`src/rtl/fetch_ctrl.sv`:
```
// Program counter, branch-target LUT and carry flag for the 9-bit CPU; IDLE/RUN/DONE framing.
// Latency: 1 cycle from sampled halt/branch/carry inputs to pc/carry_q/running/done.
// Backpressure: none; start is only honoured in IDLE, LUT writes only land in IDLE.
module fetch_ctrl #(
    parameter int PC_W   = 10,
    parameter int LUT_AW = 5
) (
    input  logic              Clk,
    input  logic              Reset_n,
    input  logic              start,
    input  logic              halt,
    input  logic              branch_en,
    input  logic              taken,
    input  logic [LUT_AW-1:0] lut_idx,
    input  logic              carry_out,
    input  logic              carry_we,
    input  logic              lut_we,
    input  logic [LUT_AW-1:0] lut_waddr,
    input  logic [PC_W-1:0]   lut_wdata,
    output logic [PC_W-1:0]   pc,
    output logic              carry_q,
    output logic              running,
    output logic              done
);

    localparam int              LUT_N  = 1 << LUT_AW;
    localparam logic [PC_W-1:0] PC_ONE = {{(PC_W-1){1'b0}}, 1'b1};

    typedef enum logic [1:0] {
        IDLE = 2'd0,
        RUN  = 2'd1,
        DONE = 2'd2
    } state_t;

    state_t            state;
    state_t            state_nxt;
    logic [PC_W-1:0]   pc_nxt;
    logic              carry_nxt;
    logic              lut_wr;
    logic [PC_W-1:0]   lut [LUT_N];
    logic [PC_W-1:0]   lut_rd_dat;

    // Writes are confined to IDLE, so the combinational read never sees a same-cycle write.
    assign lut_rd_dat = lut[lut_idx];

    always_ff @(posedge Clk or negedge Reset_n) begin
        if (!Reset_n) begin
            state   <= IDLE;
            pc      <= '0;
            carry_q <= 1'b0;
        end else begin
            state   <= state_nxt;
            pc      <= pc_nxt;
            carry_q <= carry_nxt;
        end
    end

    always_ff @(posedge Clk or negedge Reset_n) begin
        if (!Reset_n) begin
            for (int i = 0; i < LUT_N; i++) begin
                lut[i] <= '0;
            end
        end else if (lut_wr) begin
            lut[lut_waddr] <= lut_wdata;
        end
    end

    always_comb begin
        state_nxt = state;
        pc_nxt    = pc;
        carry_nxt = carry_q;
        lut_wr    = 1'b0;
        case (state)
            IDLE: begin
                pc_nxt = '0;
                lut_wr = lut_we;
                if (start) begin
                    state_nxt = RUN;
                    carry_nxt = 1'b0;
                end
            end
            RUN: begin
                // Halt freezes both pc and carry at the halting instruction.
                if (halt) begin
                    state_nxt = DONE;
                end else begin
                    if (branch_en && taken) begin
                        pc_nxt = lut_rd_dat;
                    end else begin
                        pc_nxt = pc + PC_ONE;
                    end
                    if (carry_we) begin
                        carry_nxt = carry_out;
                    end
                end
            end
            DONE: begin
                state_nxt = IDLE;
                pc_nxt    = '0;
            end
            default: begin
                state_nxt = IDLE;
                pc_nxt    = '0;
            end
        endcase
    end

    assign running = (state == RUN);
    assign done    = (state == DONE);

endmodule

```
`config.mk`:
```
export PLATFORM = ihp-sg13g2
export DESIGN_NAME = fetch_ctrl
export DESIGN_NICKNAME = d
export VERILOG_FILES = /design/src/rtl/fetch_ctrl.sv
export SDC_FILE = /design/constraint.sdc
export NUM_CORES = 1
export LEC_CHECK = 0
export ABC_AREA = 1
export BUFFER_PORTS_ARGS = -buffer_cell sg13g2_buf_2
export CAP_MARGIN = 10
export CORE_UTILIZATION = 60
export CTS_BUF_LIST = sg13g2_buf_4
export DETAILED_ROUTE_END_ITERATION = 7
export PLACE_DENSITY_LB_ADDON = 0.1
export SYNTH_ARGS = -nofsm -noshare
export SYNTH_HDL_FRONTEND = slang
export SYNTH_SLANG_ARGS = --single-unit
```
`constraint.sdc`:
```
create_clock -name Clk -period 1.6 [get_ports Clk]
set_input_delay 0.32 -clock Clk [delete_from_list [all_inputs] [get_ports Clk]]
set_output_delay 0.32 -clock Clk [all_outputs]
set_load 0.1 [all_outputs]
```
Word level (Yosys, flattened, before mapping)
Cells that the tools add are included.
{"block": "totals", "out_inout_bits": 13, "register_bits": 333}
{"block": "op_classes", "mux": 17, "bitwise": 2, "magnitude_cmp": 3, "reduce_logical": 6, "n_addsub": 1, "n_eq_ne": 6}
{"cell": "$bwmux 320", "n": 1}
{"cell": "$mux 10", "n": 6}
{"cell": "$bmux 10 s5", "n": 1}
{"cell": "$demux 10 s5", "n": 1}
{"cell": "$ge 6x6->1 const B", "n": 2}
{"cell": "$not 5->6", "n": 2}
{"cell": "$add 10x1->10 const B", "n": 1}
{"cell": "$ne 2x2->1 const B", "n": 4}
{"cell": "$lt 6x1->1 const B", "n": 1}
{"cell": "$mux 1", "n": 4}
{"cell": "$mux 2", "n": 2}
{"cell": "$pmux 2 s2", "n": 1}
{"cell": "$reduce_and 4->1", "n": 1}
{"cell": "$eq 2x1->1 const B", "n": 1}
{"cell": "$eq 2x2->1 const B", "n": 1}
{"cell": "$logic_and 1x1->1", "n": 2}
{"cell": "$logic_not 2->1", "n": 1}
{"cell": "$pmux 1 s2", "n": 1}
{"cell": "$reduce_and 2->1", "n": 1}
{"cell": "$reduce_bool 2->1", "n": 1}

Depth between registers and ports, before layout
Gate-level depths: netlist (run 1).
{"block": "depth", "word_depth": 7, "depth_mapped": 14, "mapped_depth_nobuf": 12}

Least setup slack after synthesis (run 1)
No wires, ideal clock.
{"block": "synth_timing", "kind": "register to register", "start": "register state[0]", "end": "register carry_q", "setup_slack_ps": -27, "arrival_time_ps": 1499, "path_stages_with_launch": 9, "path_cell_list": "dfrbpq_1 -> inv_1 -> nor2_1 -> inv_1 -> nor2_2 -> inv_2 -> o21ai_1 -> nand3_1 -> o21ai_1"}
{"block": "synth_between", "elab_chain_cells": 3}
{"item": "from (decl)", "line_no": "35", "source": "state_t state;"}
{"item": "from (signal assigned)", "line_no": "52", "source": "state <= state_nxt;"}
{"item": "$eq 2x1->1 *"}
{"item": "named net running", "line_no": "22", "source": "output logic running,"}
{"item": "$ne 2x2->1 (no line) / $reduce_bool 2->1 (equally long branches)"}
{"item": "$reduce_and 4->1 (no line)"}
{"item": "to (signal assigned)", "line_no": "54", "source": "carry_q <= carry_nxt;"}
{"item": "to (decl)", "line_no": "21", "source": "output logic carry_q,"}
The timed path passes the listed nets; every way through them passes the cells marked *.
A chain may end at the register's enable or synchronous reset.

Worst setup path in the final report (run 1)
{"block": "layout_timing", "start": "register state[1]", "end": "register lut[117] (netlist bit)"}
{"block": "layout_between", "elab_chain_cells": 2}
{"item": "$logic_not 2->1", "line_no": "73", "source": "case (state)"}
{"item": "$mux 1", "line_no": "73"}
{"item": "to (signal, indexed assignment)", "line_no": "64", "source": "lut[lut_waddr] <= lut_wdata;"}
{"item": "to (decl)", "line_no": "40", "source": "logic [PC_W-1:0] lut [LUT_N];"}
No other way between the ends.

==> impl_metrics.tcl, run 1 <==
set metrics [dict create \
    end_kind "flip-flop" \
    worst-r2r-cell-count 8 \
    start_util_pct 61.1 \
    die_h_um 258 \
    synth_nets 1992 \
    rr_endpoint "lut[117]" \
    fmax_mhz 702 \
    fill_cells 2460 \
    clock_path_buffers 3 \
    avgRoutedWirePerCell_um 28.0 \
    finalHoldViolCount 0 \
    crit_path_cell_trace "inv_1, nand3_1, buf_1, nor3_2, buf_4, nand2_1, buf_2, o21ai_1" \
    tns_ps 0 \
    grt_overflow 0 \
    worst-endpoint-required_ps 1890 \
    antenna_cells 0 \
    slew_headroom_pct 82.7 \
    path_delay_family "buffers and inverters" \
    die_w_um 258 \
    regToRegStartpoint "state[1]" \
    totalWireLength_um 65100 \
    critPathMaxFanout 8 \
    yosysTopAreaCell "dfrbpq_1" \
    grt_pass1_vias 14492 \
    placed_area_mm2 0.0324 \
    first_pass_iters 5 \
    cts.sinks 333 \
    min_period_ps 1420 \
    setup_viol 0 \
    vias_per_cell 6.31 \
    min_delay_worst_endpoint "carry_q" \
    gp_congestion 0.491 \
    synthCells 1963 \
    power_density_mw_per_mm2 620 \
    clkLatencyLatePin_ps 430 \
    worst_slew_pin_slew_ps 435 \
    violations "fanout limit" \
    synth_area_mm2 0.0298 \
    cts_setup_buffers 0 \
    startpoint "state[1]" \
    ctsHoldBuffers 0 \
    hp-start "carry_out" \
    vdd_drop_max_uv 12100 \
    die_area_mm2 0.0664 \
    num_rows 58 \
    critPathMaxStageDelay_ps 270 \
    synth_area_leaders "dfrbpq_1 55%, nand2_1 13%, o21ai_1 12%" \
    slew_viol_final 0 \
    cp-start-kind "flip-flop" \
    ctsResizeCount 0 \
    drive_gt1_share_pct 11.5 \
    worst_path_max_delay_cell "nand2_1" \
    clk_pin_slew_worst_paths_ps 40 \
    vias 14711 \
    antenna_left 0 \
    leakage_nw 1100 \
    drtIter0Drc 1039 \
    ys_seq_area_share_pct 54.8 \
    arrival_ps 1710 \
    synth_top_cell_area_share_pct 54.8 \
    cts_max_level 4 \
    instances_no_fill 2330 \
    post-dp-hpwl_um 49600 \
    syn_area_per_cell_um2 15.2 \
    fin_crit_sh_pct 89.0 \
    yosys_warnings 1 \
    whs_path_depth 3 \
    fin_worst_skew_ps 14.6 \
    max_cap_violations 0 \
    hp-class "primary input to flip-flop" \
    status "finished with violations" \
    drc 0 \
    path_buf_inv 4 \
    io_pins 42 \
    drv_fanout 1 \
    area_growth_syn_to_layout_pct 13.3 \
    nets 2330 \
    grt_pass1_wl_um 99800 \
    cts_made_buffers 74 \
    grtUsageTotal_pct 12.8 \
    rsz0062_at_grt "no" \
    final_cell_area_mm2 0.0337 \
    root_buffer "buf_4" \
    rrSetupSlack_ps 180 \
    cts_tree "built" \
    grt_max_degree 17 \
    holdWs_ps 63.4 \
    nWellTaps 0 \
    port_buffers 41 \
    path_class "flip-flop to flip-flop" \
    antenna_found_initial 0 \
    dpl.cell_count 2225 \
    ys_types 23 \
    core_mm2 0.0487 \
    synth_seq_cells 333 \
]
[flip-flops by register name (all words and copies together) (netlist names)]
signal,flops
pc,10
carry_q,1
state,2
lut,320
[metrics by stage]
stage               power [mW]  utilization, %  setup slack, ps
floorplan                 16.0               -             63.6
global placement          16.9            66.4            -9.17
detailed placement        17.0            66.5             -173
CTS                       20.8            69.2              167
global route              21.6            69.2             41.5
finish                    20.9            69.2              176
[layout by cell type (no fill, tap or decap), types with 5 or more instances in the layout]
master    count
nand2_1     514
o21ai_1     386
dfrbpq_1    333
buf_1       263
nand3_1     199
inv_1       119
buf_4       110
nand2b_1    107
buf_2       103
a21oi_1      74
nor2_1       33
buf_8        30
nand3b_1     13
nor3_1       12
inv_2         9
nand2_2       5
[power by group]
group	total (mW)	switching, mW	internal (mW)
clock network	3.96	2.06	1.91
registers	14.2	0.615	13.6
logic	2.74	1.61	1.13
[cells in the mapped netlist]
cell type / number
nand2_1: 514
o21ai_1: 386
dfrbpq_1: 333
nand3_1: 199
nand2b_1: 107
inv_1: 101
buf_1: 80
buf_2: 78
a21oi_1: 74
nor2_1: 34
nand3b_1: 13
nor3_1: 12
nand2_2: 5
buf_4: 4
nor2b_1: 4
nor3_2: 4
xnor2_1: 4
inv_2: 3
nor2_2: 3
buf_8: 2
inv_4: 1
nand2b_2: 1
nor2b_2: 1
[kinds of logic after synthesis]
family / Yosys count / share of synthesized area (%)
buffers and inverters: 269 / 6.64
DFF: 333 / 54.8
AOI/OAI and AO/OA: 460 / 14.0
xor gates and xnor gates: 4 / 0.195
and+or+nand+nor: 897 / 24.3
[layer usage]
metal,GRT usage [%],vias to the layer above,wire length [µm]
Metal1,-,7426,-
Metal2,30.2,6856,31800
Metal3,21.4,416,30000
Metal4,0.606,13,3230
Metal5,0,-,85
[worst max path at each step]
stage / end / slack [ps] / cells past startpoint
final: lut[117] / 180 / 8
after global routing: lut[117] / 40 / 8
after CTS: lut[117] / 170 / 8
after detailed placement: pc[7] / -170 / 14
after global placement: lut[248] / -9 / 6
after floorplan: pc[9] / 60 / 12
[area by class of cell]
| cell class | count | area, µm² | share of cell area [%] |
|---|---|---|---|
| clock buffers | 81 | 1180 | 3.49 |
| clock inverters | 24 | 142 | 0.420 |
| inverters | 105 | 582 | 1.73 |
| multi-input cells | 1361 | 11500 | 34.1 |
| flip-flops and latches | 333 | 16300 | 48.4 |
| repair buffers | 426 | 4020 | 11.9 |
[worst min-delay path, cell delays in order]
cell,delay [ps]
buf_2,60
nand3_1,40
o21ai_1,40
No activity file was read; power rests on OpenSTA's default activity.
==> run 2, diff against run 1 <==
Settings changed: CORE_UTILIZATION 60 to 63.
==> impl_metrics.tcl, run 2 (synthesized netlist as in run 1, its figures left out) <==
set metrics [dict create \
    startpoint "state[1]" \
    fill_cells 2253 \
    seqCellArea_mm2 0.0163 \
    start_util_pct 63.7 \
    num_rows 57 \
    port_buffers 41 \
    multi_input_area_mm2 0.0115 \
    top_register "lut" \
    area_growth_syn_to_layout_pct 12.5 \
    drtIter0Drc 1058 \
    cts_tree "built" \
    slew_viol_final 0 \
    power_density_mw_per_mm2 613 \
    vias_per_cell 6.44 \
    post-dp-hpwl_um 49300 \
    rr_endpoint "lut[146]" \
    clock_path_buffers 3 \
    antenna_cells 0 \
    antenna_left 0 \
    fin_crit_sh_pct 90.6 \
    hp-start "carry_out" \
    worst-endpoint-required_ps 1860 \
    wl_metal3_um 29300 \
    grt_max_degree 9 \
    final_util_pct 71.6 \
    min_period_ps 1450 \
    drive_gt1_share_pct 12.1 \
    finalHoldViolCount 0 \
    vdd_drop_max_uv 28400 \
    drc 0 \
    rrSetupSlack_ps 150 \
    fmax_mhz 690 \
    ctsHoldBuffers 0 \
    worst_slew_pin_slew_ps 373 \
    critPathMaxStageDelay_ps 200 \
    cts_max_level 3 \
    critPathMostFrequentCell "buf_1" \
    regToRegStartpoint "state[1]" \
    metal2Wirelength_um 31200 \
    grt_overflow 0 \
    nWellTaps 0 \
    setup_viol 0 \
    antenna_found_initial 0 \
    gp_congestion 0.506 \
    vias 14879 \
    worst-r2r-cell-count 8 \
    first_pass_iters 5 \
    io_pins 42 \
    root_buffer "buf_4" \
    cp-start-kind "flip-flop" \
    critPathMaxFanout 8 \
    core_mm2 0.0467 \
    final_cell_mix "513 x nand2_1, 386 x o21ai_1, 333 x dfrbpq_1" \
    fin_ws_ps 151 \
    slew_headroom_pct 85.1 \
    grtUsageTotal_pct 13.0 \
    die_area_mm2 0.0637 \
    crit_path_cell_trace "inv_1, nand3_1, buf_1, nor3_2, buf_4, nand2_1, buf_1, o21ai_1" \
    largest_reg_flops 320 \
    route.metal4.wl_um 3670 \
    placed_area_mm2 0.0323 \
    nets 2305 \
    max_cap_violations 0 \
    arrival_ps 1710 \
    avgRoutedWirePerCell_um 27.8 \
    worst_path_max_delay_cell "buf_1" \
    final_cell_area_mm2 0.0335 \
    fin_worst_skew_ps 13.9 \
    drv_fanout 0 \
    rsz0062_at_grt "no" \
    preCtsSetupSlack_ps -64.7 \
    leakage_nw 1000 \
    cts.sinks 333 \
    cts_setup_buffers 0 \
    cts_made_buffers 65 \
    die_h_um 252 \
    mostFrequentLayoutCell "nand2_1" \
    grt_pass1_wl_um 99400 \
    clkLatencyLatePin_ps 410 \
    end_kind "flip-flop" \
    status "complete, no violations" \
    clk_pin_slew_worst_paths_ps 50 \
    path_class "flip-flop to flip-flop" \
    cp-endpoint "lut[146]" \
    totalWireLength_um 64200 \
    die_w_um 252 \
    grt_pass1_vias 14491 \
    largest_registers "lut x320, pc x10, state x2" \
    hp-class "primary input to flip-flop" \
    tns_ps 0 \
]
==> run 2: cell types whose count changed in the layout (fill, tap and decap cells not counted), sizes merged <==
cell and change:
buf -32, inv +12
==> run 2: where the power goes <==
part / switching [mW] / total, mW / internal (mW)
Sequential: 0.613 / 14.2 / 13.6
Combinational: 1.61 / 2.74 / 1.14
Clock: 2.01 / 3.58 / 1.57
Total: 4.23 / 20.5 / 16.3
==> run 2: critical path: cells and delay by family (launching register included) <==
family,cells,cell delay (ps)
buffers and inverters,4,580
AND/OR/NAND/NOR,3,410
flip-flops,1,190
AO/OA/AOI/OAI,1,120
==> run 2: timing repair <==
action                                  CTS  global route
gates resized for setup                   0             1
hold endpoints to repair                  0             0
endpoints found under the setup margin    0             4
==> run 2: worst min path at each step <==
stage          slack (ps)  cells after the start  endpoint
2_1_floorplan         270                      2    lut[0]
3_3_place_gp          280                      2   lut[78]
3_5_place_dp          280                      2   lut[70]
4_1_cts                90                      3   carry_q
5_1_grt                60                      3   carry_q
6_report              100                      3   carry_q
==> run 2: layer usage <==
layer   global-route usage (%)  part of all wire (%)  up-vias
Metal3                    21.1                    46      497
Metal1                       -                     -     7358
Metal2                    31.7                    49     7020
Metal4                   0.420                   5.7        4
Metal5                       0                0.0062        -
==> run 2: final cells by class <==
class                   instances  share of cell area, %
clock inverters                36                  0.640
flip-flops and latches        333                   48.7
inverters                     105                   1.74
clock buffers                  65                   2.82
repair buffers                410                   11.8
multi-input cells            1361                   34.3
==> run 2: metrics by stage <==
step                      total power [mW]  instances  hold slack (ps)
after floorplan                       16.0       1963              266
after global placement                16.9       2209              276
after detailed placement              17.0       2209              279
after CTS                             20.4       2310             89.0
after global routing                  21.2       2310             58.4
final                                 20.5       2310             95.2
==> run 3, diff against run 2 <==
Settings changed: MAX_ROUTING_LAYER from default to Metal4.
==> impl_metrics.tcl, run 3 (synthesized netlist as in run 1, its figures left out) <==
set metrics [dict create \
    nWellTaps 0 \
    ctsHoldBuffers 0 \
    end_kind "flip-flop" \
    drtIter0Drc 1150 \
    fill_cells 2253 \
    vdd_drop_max_uv 28400 \
    vias 14888 \
    critPathMaxFanout 8 \
    clock_path_buffers 3 \
    area_growth_syn_to_layout_pct 12.5 \
    netSwitchingFraction_pct 20.7 \
    top_layer "Metal4" \
    worst_path_max_delay_cell "buf_1" \
    slew_headroom_pct 84.8 \
    fin_total_pwr_mw 20.5 \
    antenna_cells 0 \
    setup_viol 0 \
    p_seq_share_pct 69.1 \
    die_w_um 252 \
    grt_overflow 0 \
    cts_max_level 3 \
    drv_fanout 0 \
    grt_pass1_wl_um 99700 \
    io_pins 42 \
    mostFrequentLayoutCell "nand2_1" \
    arrival_ps 1720 \
    drc 0 \
    wl_metal3_um 29500 \
    first_pass_iters 5 \
    leakage_nw 1000 \
    placed_area_mm2 0.0323 \
    critPathMaxStageDelay_ps 200 \
    rsz0062_at_grt "no" \
    preCtsSetupSlack_ps -64.7 \
    cts_tree "built" \
    max_cap_violations 0 \
    worst-endpoint-required_ps 1870 \
    path_class "flip-flop to flip-flop" \
    clk_pin_slew_worst_paths_ps 50 \
    min_period_ps 1450 \
    antenna_found_initial 0 \
    cp-start-kind "flip-flop" \
    nets 2305 \
    power_density_mw_per_mm2 613 \
    grt_max_degree 9 \
    grtUsageTotal_pct 18.0 \
    clkLatencyLatePin_ps 430 \
    fin_worst_skew_ps 24.0 \
    fin_crit_sh_pct 90.6 \
    finalHoldViolCount 0 \
    cts_setup_buffers 0 \
    totalWireLength_um 64300 \
    final_cell_mix "513 x nand2_1, 386 x o21ai_1, 333 x dfrbpq_1" \
    antenna_left 0 \
    hp-class "primary input to flip-flop" \
    p_comb_share_pct 13.4 \
    gp_congestion 0.626 \
    post-dp-hpwl_um 49300 \
    largest_reg_flops 320 \
    switching_power_mw 4.24 \
    start_util_pct 63.7 \
    metal2Wirelength_um 31300 \
    slew_viol_final 0 \
    critPathMostFrequentCell "buf_1" \
    final_cell_area_mm2 0.0335 \
    die_h_um 252 \
    worst-r2r-cell-count 8 \
    cts_made_buffers 65 \
    crit_path_cell_trace "inv_1, nand3_1, buf_1, nor3_2, buf_4, nand2_1, buf_1, o21ai_1" \
    seqCellArea_mm2 0.0163 \
    worst_slew_pin_slew_ps 381 \
    holdWs_ps 90.9 \
    vias_per_cell 6.45 \
    port_buffers 41 \
    status "complete, no violations" \
    cts.sinks 333 \
    route.metal4.wl_um 3470 \
    p_clk_share_pct 17.5 \
    whs_path_depth 3 \
    die_area_mm2 0.0637 \
    fmax_mhz 690 \
    avgRoutedWirePerCell_um 27.8 \
    p_int_mw 16.3 \
    core_mm2 0.0467 \
    largest_registers "lut x320, pc x10, state x2" \
    root_buffer "buf_4" \
    grt_pass1_vias 14525 \
    num_rows 57 \
    fin_ws_ps 150 \
    drive_gt1_share_pct 12.1 \
    multi_input_area_mm2 0.0115 \
    top_register "lut" \
]
-- run 3: through the flow --
step	utilization (%)	cells	TNS, ps
after global routing	71.6	2310	0
after CTS	71.6	2310	0
after detailed placement	69.1	2209	-302
after floorplan	-	1963	0
final	71.6	2310	0
after global placement	69.1	2209	-141
-- run 3: layout make-up --
class,instances,share of cell area [%]
clock inverter,36,0.640
inverter,105,1.74
multi-input combinational,1361,34.3
timing repair buffer,410,11.8
sequential,333,48.7
clock buffer,65,2.82
-- run 3: power by group through the flow --
stage | logic, mW | clock network [mW] | registers (mW)
after global routing | 3.05 | 3.88 | 14.3
final | 2.75 | 3.59 | 14.2
after floorplan | 1.75 | 0 | 14.2
after detailed placement | 2.70 | 0 | 14.3
after CTS | 2.72 | 3.54 | 14.2
after global placement | 2.60 | 0 | 14.3
-- run 3: routing by layer --
| layer | global-route usage, % | vias to the layer above |
|---|---|---|
| Metal1 | - | 7360 |
| Metal2 | 31.7 | 7057 |
| Metal5 | - | - |
| Metal3 | 21.0 | 471 |
| Metal4 | 0.487 | 0 |
-- run 3: worst max-delay path, delay by kind of cell, from the launching register on --
family | cells | cell delay (ps)
AO/OA/AOI/OAI | 1 | 120
buffers and inverters | 4 | 580
flip-flops | 1 | 190
AND/OR/NAND/NOR | 3 | 410
-- run 3: timing repair --
action	CTS	global route
resized for setup	0	1
endpoints found under the setup margin	0	4
endpoints found under the hold margin	0	0
-- run 3: path summary, 6_finish.rpt --
check	from	slack, ps	end
worst max-delay path	state[1]	150	lut[146]
worst min-delay path	carry_out	90	carry_q
worst max register to register	state[1]	150	lut[146]
worst min register to register	lut[228]	290	lut[228]
max in group asynchronous	Reset_n	820	lut[116]
min in group asynchronous	Reset_n	340	lut[35]
